`src/rtl/spi_defs.sv`:
```
// Shared definitions for the SPI initiator: FSM states, frame geometry and
// the helper that packs a host request into the 16-bit shift frame.
package spi_defs;

  typedef enum logic [2:0] {
    IDLE,
    SETUP,
    HIGH,
    LOW,
    GAP
  } spi_state_t;

  localparam int SPI_FRAME_BITS = 16;
  localparam int SPI_ADDR_BITS  = 7;
  localparam int SPI_DATA_BITS  = 8;

  localparam logic SPI_RW_READ = 1'b1;

  // Reads send an all-zero data byte so the peripheral sees a clean slot.
  function automatic logic [SPI_FRAME_BITS-1:0] build_frame(
    input logic [SPI_ADDR_BITS-1:0] addr,
    input logic                     rw,
    input logic [SPI_DATA_BITS-1:0] wdata
  );
    return {addr, rw, (rw == SPI_RW_READ) ? {SPI_DATA_BITS{1'b0}} : wdata};
  endfunction

endpackage

```
`src/rtl/spi_clk_gen.sv`:
```
// Phase timer for the SPI engine: counts clk cycles inside one sclk
// half-period and strobes on the last cycle of each phase.
module spi_clk_gen #(
  parameter int CLKDIV = 4
) (
  input  logic clk,
  input  logic reset,
  input  logic run,
  output logic phase_end
);

  localparam int CNT_W = $clog2(CLKDIV);
  localparam logic [CNT_W-1:0] CNT_LAST = CNT_W'(CLKDIV - 1);

  logic [CNT_W-1:0] cnt;

  assign phase_end = run && (cnt == CNT_LAST);

  // Restart from zero at every phase boundary and whenever the bus is idle.
  always_ff @(posedge clk) begin
    if (reset || !run || phase_end) begin
      cnt <= '0;
    end else begin
      cnt <= cnt + CNT_W'(1);
    end
  end

endmodule

```
`src/rtl/spi_master_sequencer.sv`:
```
// SPI initiator: accepts one request, frames it with cs/sclk, shifts the
// 16-bit frame out on mosi and returns the captured read byte.
module spi_master_sequencer
  import spi_defs::*;
#(
  parameter int CLKDIV = 4,
  parameter int CSGAP  = 2
) (
  input  logic                     clk,
  input  logic                     reset,
  input  logic                     req_valid,
  output logic                     req_ready,
  input  logic [SPI_ADDR_BITS-1:0] req_addr,
  input  logic                     req_rw,
  input  logic [SPI_DATA_BITS-1:0] req_wdata,
  output logic                     rsp_valid,
  output logic [SPI_DATA_BITS-1:0] rsp_rdata,
  output logic                     busy,
  output logic                     cs,
  output logic                     sclk,
  output logic                     mosi,
  input  logic                     miso
);

  localparam int GAP_W = (CSGAP > 1) ? $clog2(CSGAP) : 1;
  localparam logic [GAP_W-1:0] GAP_LAST = GAP_W'(CSGAP - 1);

  spi_state_t state, next_state;

  logic                      phase_end;
  logic                      run;
  logic                      accept;
  logic                      gap_last;
  logic [3:0]                bit_cnt;
  logic [GAP_W-1:0]          gap_cnt;
  logic [SPI_FRAME_BITS-1:0] shreg;
  logic [SPI_DATA_BITS-1:0]  cap;
  logic                      rw_q;

  assign req_ready = (state == IDLE) && !reset;
  assign accept    = req_valid && req_ready;
  assign run       = state inside {SETUP, HIGH, LOW};
  assign gap_last  = (gap_cnt == GAP_LAST);
  assign mosi      = shreg[SPI_FRAME_BITS-1];

  spi_clk_gen #(
    .CLKDIV(CLKDIV)
  ) u_clk_gen (
    .clk      (clk),
    .reset    (reset),
    .run      (run),
    .phase_end(phase_end)
  );

  // State register.
  always_ff @(posedge clk) begin
    if (reset) begin
      state <= IDLE;
    end else begin
      state <= next_state;
    end
  end

  // Phase sequencing; bit_cnt wraps to 0 after the 16th HIGH, marking the hold LOW.
  always_comb begin
    next_state = state;
    case (state)
      IDLE:    if (accept) next_state = SETUP;
      SETUP:   if (phase_end) next_state = HIGH;
      HIGH:    if (phase_end) next_state = LOW;
      LOW:     if (phase_end) next_state = (bit_cnt == 4'd0) ? GAP : HIGH;
      GAP:     if (gap_last) next_state = IDLE;
      default: next_state = IDLE;
    endcase
  end

  // Frame shifting, miso capture, bit and gap counting.
  always_ff @(posedge clk) begin
    if (reset) begin
      shreg   <= '0;
      cap     <= '0;
      rw_q    <= 1'b0;
      bit_cnt <= '0;
      gap_cnt <= '0;
    end else begin
      gap_cnt <= (state == GAP && !gap_last) ? gap_cnt + GAP_W'(1) : '0;
      case (state)
        IDLE: begin
          if (accept) begin
            shreg   <= build_frame(req_addr, req_rw, req_wdata);
            rw_q    <= req_rw;
            cap     <= '0;
            bit_cnt <= '0;
          end
        end
        HIGH: begin
          if (phase_end) begin
            shreg   <= {shreg[SPI_FRAME_BITS-2:0], 1'b0};
            cap     <= {cap[SPI_DATA_BITS-2:0], miso};
            bit_cnt <= bit_cnt + 4'd1;
          end
        end
        GAP:     bit_cnt <= '0;
        default: ;
      endcase
    end
  end

  // Pin and status outputs are registered from the upcoming state.
  always_ff @(posedge clk) begin
    if (reset) begin
      cs        <= 1'b1;
      sclk      <= 1'b0;
      busy      <= 1'b0;
      rsp_valid <= 1'b0;
      rsp_rdata <= '0;
    end else begin
      cs        <= !(next_state inside {SETUP, HIGH, LOW});
      sclk      <= (next_state == HIGH);
      busy      <= (next_state != IDLE);
      rsp_valid <= (state == LOW) && (next_state == GAP);
      if ((state == LOW) && (next_state == GAP)) begin
        rsp_rdata <= (rw_q == SPI_RW_READ) ? cap : '0;
      end
    end
  end

endmodule

```
`config.mk`:
```
export PLATFORM = asap7
export DESIGN_NAME = spi_master_sequencer
export DESIGN_NICKNAME = d
export VERILOG_FILES = /design/src/rtl/spi_defs.sv /design/src/rtl/spi_clk_gen.sv /design/src/rtl/spi_master_sequencer.sv
export SDC_FILE = /design/constraint.sdc
export NUM_CORES = 1
export LEC_CHECK = 0
export ABC_CLOCK_PERIOD_IN_PS = 223
export BUFFER_PORTS_ARGS = -buffer_cell BUFx4_ASAP7_75t_R
export CORE_UTILIZATION = 45
export CORNER = BC
export DETAILED_ROUTE_END_ITERATION = 8
export PLACE_DENSITY = 0.66
export SLEW_MARGIN = 0
export SYNTH_ARGS = -nofsm -noshare
export SYNTH_HDL_FRONTEND = slang
export SYNTH_SLANG_ARGS = --single-unit
```
`constraint.sdc`:
```
# times in ps, capacitances in fF
create_clock -name clk -period 223 [get_ports clk]
set_input_delay 33.45 -clock clk [delete_from_list [all_inputs] [get_ports clk]]
set_output_delay 33.45 -clock clk [all_outputs]
set_load 0.5 [all_outputs]
```
== Word-level counts from Yosys, hierarchy flattened ==
Cells that the tools add are included.
Storage, ports and cells
  register bits after elaboration: 47
  bits of input ports: 20
  word-level logic and storage cells: 67
Cells by class
  $add $sub $neg: 3
  eq/ne operators: 11
  multiplexer cells: 18
  bitwise gates (word level): 1
  reductions and logical operators: 22
Operators with widths (count)
  two-way mux 16 bit: 2
  two-way mux 8 bit: 4
  one-hot mux 16 bit (2 select lines): 1
  two-way mux 3 bit: 6
  one-hot mux 8 bit (2 select lines): 1
  one-hot mux 3 bit (5 select lines): 1
  == test 3 x 2 -> 1 bit (second input constant): 4
  one-hot mux 4 bit (3 select lines): 1
  nonzero test 3 bit: 4
  two-way mux 4 bit: 2
  == test 3 x 1 -> 1 bit (second input constant): 2
  == test 3 bit (second input constant): 2
  AND reduction 3 bit: 2
  logical AND 1 bit: 5
  adder 4 x 1 -> 4 bit (second input constant): 1
  zero test 1 bit: 4
  zero test 4 bit: 1
  zero test 3 bit: 1
  adder 2 x 1 -> 2 bit (second input constant): 1
  == test 2 bit (second input constant): 1
  logical OR 1 bit: 2
  != test 2 x 1 -> 1 bit (second input constant): 1
  != test 2 bit (second input constant): 1
  AND reduction 2 bit: 1
  other kinds (4): 4

== Longest topological paths before layout ==
Gate-level depths: netlist (run 1).
  depth in word-level cells: 8
  mapped depth: 7
  depth with buffers taken out: 4

== Modules after synthesis ==
A second synthesis (run 1) with hierarchy kept.
Unflattened totals
  cells, all modules: 272
  area, all modules: 34.467 µm²
By module, submodules not included
  spi_master_sequencer: times used 1, cells each 263, area an instance 33.301 µm²
  spi_clk_gen: times used 1, cells each 9, area an instance 1.166 µm²

== Worst setup path after synthesis (run 1) ==
Ideal clock, no wire load.
  kind: reg-to-reg
  start point: register state[0]
  end point: register shreg[5]
  data arrival time: 162.1 ps
  data required time: 210.7 ps
  setup slack: 48.6 ps
  stages on the path, launching flop included: 7
  path buffers: 2
  period minus slack after synthesis: 174.4 ps
  cells stage by stage: DFFHQNx1 INVx1 OR4x1 BUFx6f NAND2x2 BUFx6f AOI211x1
On the way
  longest elaborated chain between the ends: 5
  elaborated cells on any way between the ends: 13
  those cells by class: eq/ne: 5; mux: 1; reduce/logical: 7
RTL lines
  start, declared: line spi_master_sequencer.sv:28  | spi_state_t state, next_state;
  start signal, assigned: line spi_master_sequencer.sv:60  | state <= next_state;
  == test 3 x 1 -> 1 bit, or another cell as far along: line spi_master_sequencer.sv:42  | assign run = state inside {SETUP, HIGH, LOW};
  nonzero test 3 bit or logical AND 1 bit (tied branches): line spi_master_sequencer.sv:42, spi_master_sequencer.sv:40
  logical AND 1 bit (on tied branches): line spi_clk_gen.sv:17, spi_master_sequencer.sv:41
  != test 2 x 1 -> 1 bit (no line) or != test 2 bit (tied branches)
  AND reduction 3 bit (no line)
  end signal, assigned: line spi_master_sequencer.sv:90  | shreg <= build_frame(req_addr, req_rw, req_wdata);
  end signal, assigned: line spi_master_sequencer.sv:98  | shreg <= {shreg[SPI_FRAME_BITS-2:0], 1'b0};
  end, declared: line spi_master_sequencer.sv:36  | logic [SPI_FRAME_BITS-1:0] shreg;
Several ways; a longest one is shown, not always the timed one.
A chain may end at the register's enable or synchronous reset.

== Final worst setup path (run 1) ==
  start point: register state[2]
  end point: output port req_ready
On the way
  longest elaborated chain between the ends: 2
RTL lines
  zero test 3 bit: line spi_master_sequencer.sv:40  | assign req_ready = (state == IDLE) && !reset;
  logical AND 1 bit: line spi_master_sequencer.sv:40
  end, declared: line spi_master_sequencer.sv:12  | output logic req_ready,
Every way passes these cells.

==> results by group, run 1 <==
CTS
  • Skew-Pair Late Insertion Delay: 42 ps
  • Clk root buf: BUFx2
  • Reg clk slew, reported paths: 34 ps
  • Clk sink count: 47
  • Cts repair resizes: 0
  • CTS max path bufs: 2
  • Postcts setup bufs: 0
  • Hold-fix buffers, CTS: 0
  • CTS Buf Count: 5
  • CTS tree: built
  • H-tree depth: 2

Timing
  • Worst hold slack: 10.3 ps
  • FMAX: 5060 MHz
  • Min Tclk post-route: 198 ps
  • Slew Viols, Final: 0
  • Unrepaired setup endpoints after global routing: false
  • Hold Vio Cnt, Final: 0
  • Setup TNS: 0 ps
  • Layout Skew: 3.53 ps
  • Slew HR: 78.1%
  • Final period util: 88.7%
  • Worst-margin pin slew: 70.2 ps
  • Final setup violation count: 0

Place
  • PortBufs: 33
  • Placed inst area: 38.9 um2
  • Inst Count DP: 350
  • DP Wirelength: 435 um
  • Final Wtd Congestion: 0.511

Synth
  • Area leader, netlist: DFFHQNx1
  • Yosys cell types: 31
  • Post-synth top cells: 47 x DFFHQNx1, 36 x INVx1, 21 x AND3x1
  • Mapped Cells: 259
  • Register area share after synthesis: 40.1%
  • Synth top area share: 40.1%
  • Seq cells post-synth: 47
  • Ys flop type: DFFHQNx1
  • Top cells by area, synth: DFFHQNx1 40%, AOI211x1 7.7%, AND3x1 5.4%
  • Number of synthesis warnings: 1
  • Syn Area/Cell: 0.132 um2
  • Synth Net Count: 279
  • Asr flop ratio synth: 0%
  • Synthesized cell area: 34.2 um2
  • Most numerous cell in the Yosys netlist: DFFHQNx1

Route
  • Drt total wl: 572 um
  • M3 WL: 288 um
  • M4 Wirelength: 42 um
  • DR iter-0 viols: 70
  • M2 WL: 223 um
  • Vias per cell: 6.49
  • Via count: 2,322
  • Detail Route Antenna Nets: 0
  • DRT Pass-1 Iters: 4
  • Top Layer Used: M5
  • DRC violations left: 0
  • Avg WL per Cell: 1.60 um

GRT
  • Largest net degree at the start of global routing: 25
  • GRT Residual Overflow: 0
  • Vias in the first global route: 2,287
  • First-pass GRT wire length: 971 um
  • All-Layer GR Usage: 6.51%

Cells and area
  • Final net count: 313
  • Finished Cell Area: 40.2 um2
  • Finished Layout Cells: 358
  • P&R area growth vs syn: 17.5%
  • Antenna diodes: 0
  • Layout cell share with drive strength beyond 1: 32.7%
  • # fillers: 380

Floorplanning
  • Die Footprint: 115 um2
  • Starting density of the core: 45.6%
  • Core area: 75.1 um2
  • Die W: 10.7 um
  • Die height: 10.7 um
  • Num rows: 32
  • I/O pin cnt: 34

Hold path
  • Hold/Removal Path Class: in2reg
  • Worst hold stages: 3

Critical path
  • Reg-to-Reg Start: state[1]
  • Critical Path AT: 164 ps
  • CP max FO: 16
  • Worst endpoint required time: 190 ps
  • Worst R2R Path Depth: 6
  • Reg2reg end: bit_cnt[3]
  • Crit Path Category: reg2out
  • Reg-to-reg setup timing slack: 36 ps
  • Crit. Startpoint: state[2]
  • CP Launch Type: flop
  • Crit end category: output port
  • CP endpoint: req_ready

Power
  • Leakage: 24.6 nW
  • Pwr Total: 0.689 mW
  • Max VDD drop: 4.35 mV
  • PD cells: 17,100 nW/um2

Run
  • Max cap viols: 0

Status
  • Outcome: finished, final reports clean
-- state kept, by name, summed over array words and instances (netlist names) --
| register | flops |
|---|---|
| sclk | 1 |
| bit_cnt | 4 |
| gap_cnt | 1 |
| rsp_valid | 1 |
| cs | 1 |
| busy | 1 |
| shreg | 16 |
| u_clk_gen.cnt | 2 |
| rw_q | 1 |
| rsp_rdata | 8 |
| state | 3 |
| cap | 8 |
-- critical path, stage by stage, from the launching register on --
cell      delay, ps
DFFHQNx1         45
BUFx3            25
NAND2x1          22
NOR2x1           11
BUFx4            19
-- placed cells by master (no fill, tap or decap), drive strengths merged --
cell type	count
OR3	14
AO33	2
AOI211	15
AO21	4
OR4	10
OAI22	8
OA21	12
AOI21	9
AND5	5
OA211	3
NOR2	5
INV	39
OAI21	6
AND2	5
AO22	1
OR2	10
AND4	5
BUF	56
AO221	2
NAND2	8
AO32	6
AND3	21
DFFHQN	47
XOR2	1
-- cells by family (layout without fill, tap and decap cells) --
group	Yosys count	after routing	synth area share (%)
AO/OA/AOI/OAI	68	68	26.0
buffers and inverters	60	95	10.8
AND/OR/NAND/NOR	83	83	22.7
XOR/XNOR	1	1	0.469
flip-flops	47	47	40.1
-- per-stage QoR --
stage	utilization, %	setup slack, ps
4_1_cts	53.5	23.3
2_1_floorplan	-	48.6
6_report	53.5	25.3
3_5_place_dp	51.7	34.5
5_1_grt	53.5	19.0
3_3_place_gp	51.7	36.7
-- how the worst min path moves through the flow --
stage | slack [ps] | from | to
floorplan | 34 | cap[7] | rsp_rdata[7]
global placement | 35 | cap[7] | rsp_rdata[7]
detailed placement | 35 | rsp_rdata[4] | rsp_rdata[4]
CTS | 9 | miso | cap[0]
global route | 9 | miso | cap[0]
finish | 10 | miso | cap[0]
-- power breakdown --
group / switching (mW) / internal (mW)
Combinational: 0.0407 / 0.0424
Clock: 0.116 / 0.155
Sequential: 0.00569 / 0.329
-- final cells by class --
type / count / area, um2 / area share, %
flip-flops and latches: 47 / 13.7 / 34.1
clock buffers: 7 / 1.24 / 3.08
inverters: 38 / 1.71 / 4.24
repair buffers: 49 / 4.77 / 11.9
multi-input cells: 152 / 16.8 / 41.8
well taps: 64 / 1.87 / 4.64
clock inverters: 1 / 0.117 / 0.290
-- layer usage --
layer	up-vias	global-route usage, %
M1	981	-
M2	1220	13.8
M3	96	13.7
M4	25	2.31
M5	0	1.84
M6	0	0
M7	-	0
No activity file was read; power rests on OpenSTA's default activity.
==> inputs of run 2 (changes only) <==
--- a/config.mk
+++ b/config.mk
@@ -11,6 +11,8 @@
 export CORNER = BC
 export DETAILED_ROUTE_END_ITERATION = 8
 export PLACE_DENSITY = 0.66
+export REMOVE_ABC_BUFFERS = 1
+export SETUP_SLACK_MARGIN = 50.0
 export SLEW_MARGIN = 0
 export SYNTH_ARGS = -nofsm -noshare
 export SYNTH_HDL_FRONTEND = slang
==> run 2 against run 1 <==
Net effect: total power fell by 7.2%; non-clock buffer count increased by 15; highest routed layer unchanged; critical path type is now reg2reg; final cell count grew 4.2%; clock power is 21% lower; wire length up 8.7%; critical endpoint is now shreg[7]; via count rose by 7.1%; sequential share of layout area shrank 1.8 points; register-to-register slack gained 5 ps; maximum frequency is 8.9% higher; combinational power rose by 9.7%.
==> results by group, run 2 (synthesis gave the netlist of run 1 again) <==
Place
  • Final Wtd Congestion: 0.514
  • Placed inst area: 38.8 um2
  • Inst Count DP: 348
  • DP Wirelength: 413 um
  • Post-Place Worst Slack: 25.9 ps
  • PortBufs: 33

Timing
  • Layout Skew: 3.99 ps
  • Slew HR: 76.4%
  • FMAX: 5510 MHz
  • Slew Viols, Final: 0
  • Worst hold slack: 8.36 ps
  • Setup WS post-layout: 41.5 ps
  • Final setup violation count: 0
  • Unrepaired setup endpoints after global routing: true
  • Min Tclk post-route: 181 ps
  • Hold Vio Cnt, Final: 0
  • Final period util: 81.4%
  • Worst-margin pin slew: 75.6 ps

CTS
  • Reg clk slew, reported paths: 35 ps
  • Clk root buf: BUFx2
  • CTS tree: built
  • CTS Buf Count: 5
  • CTS max path bufs: 2
  • H-tree depth: 2
  • Hold-fix buffers, CTS: 0
  • Skew-Pair Late Insertion Delay: 43 ps
  • Clk sink count: 47

Cells and area
  • Antenna diodes: 0
  • Finished Layout Cells: 373
  • Finished Cell Area: 42.4 um2
  • Most frequent cells in the layout: 46 x DFFHQNx1, 36 x INVx1, 32 x BUFx4
  • Max reg flops: 16
  • Final net count: 328
  • Largest registers: shreg x16, cap x8, rsp_rdata x8
  • # fillers: 375
  • Most common cell after layout, fill and taps aside: DFFHQNx1
  • Register name with the most flops: shreg
  • Multi-input gate area: 17.2 um2
  • P&R area growth vs syn: 24.0%
  • Sequential Area: 13.7 um2
  • Layout cell share with drive strength beyond 1: 37.9%

Power
  • Clk network pwr share: 33.4%
  • Leakage: 27.8 nW
  • Pwr Total: 0.639 mW
  • Sw Pwr: 0.164 mW
  • PD cells: 15,100 nW/um2
  • Switching Fraction: 25.7%
  • Power share of the sequential group: 52.3%
  • P_int: 0.475 mW
  • Combinational share of power: 14.3%
  • Max VDD drop: 3.84 mV

GRT
  • Vias in the first global route: 2,346
  • GRT Residual Overflow: 0
  • First-pass GRT wire length: 1030 um
  • All-Layer GR Usage: 6.94%
  • Largest net degree at the start of global routing: 25

Critical path
  • CP Launch Type: flop
  • Critical Path AT: 224 ps
  • Crit Path Category: reg2reg
  • CP max FO: 7
  • Worst endpoint required time: 266 ps
  • Crit end category: flop

Floorplanning
  • Num rows: 32
  • Die W: 10.7 um
  • Die height: 10.7 um
  • Core area: 75.1 um2
  • Die Footprint: 115 um2
  • Starting density of the core: 45.6%
  • I/O pin cnt: 34

Route
  • Via count: 2,487
  • Avg WL per Cell: 1.67 um
  • Detail Route Antenna Nets: 0
  • DRT Pass-1 Iters: 3
  • Drt total wl: 622 um
  • Vias per cell: 6.67
  • DRC violations left: 0
  • DR iter-0 viols: 51

Hold path
  • Hold/Removal Path Class: in2reg

Run
  • Max cap viols: 0

Status
  • Outcome: finished, final reports clean
## run 2: per-stage QoR
step	utilization, %	setup TNS (ps)
after global placement	51.6	0
after detailed placement	51.6	0
after floorplan	-	-1043
after global routing	56.5	0
after CTS	55.7	0
final	56.5	0
## run 2: worst max-delay path, stage by stage, from the launching register on
cell and delay, ps:
DFFHQNx2 56, BUFx6f 18, OR4x2 39, BUFx6f 20, AO221x1 21, OA211x2 26
## run 2: timing repair
action                                  CTS  global route
setup buffers                             9             3
endpoints found under the setup margin   41            29
pin swaps                                 3             3
cloned                                    3             2
gates resized for setup                  20             6
## run 2: area by class of cell
| class | count | share of cell area (%) |
|---|---|---|
| clock inverters | 2 | 0.928 |
| flip-flops and latches | 47 | 32.3 |
| well taps | 64 | 4.40 |
| inverters | 38 | 4.05 |
| multi-input cells | 152 | 40.6 |
| repair buffers | 64 | 15.8 |
| clock buffers | 6 | 1.89 |
## run 2: routing by layer
layer	vias up	routed length, um	GRT usage [%]
M5	0	17	1.99
M7	-	0	0
M2	1313	235	15.3
M3	144	302	13.9
M4	19	66	2.67
M1	1011	-	-
M6	0	0	0
## run 2: path summary, 6_finish.rpt
check | end | slack (ps) | start | cells past startpoint
setup / recovery | shreg[7] | 42 | state[1] | 5
hold / removal | cap[0] | 8 | miso | 3
setup reg to reg | shreg[7] | 42 | state[1] | 5
hold reg to reg | rsp_rdata[7] | 36 | cap[7] | 1
## run 2: power by group through the flow
stage	logic, mW	clock network [mW]	registers, mW
after floorplan	0.0505	0	0.348
final	0.0913	0.214	0.334
after detailed placement	0.0840	0	0.347
after global placement	0.0839	0	0.347
after CTS	0.0894	0.216	0.334
after global routing	0.0955	0.225	0.335
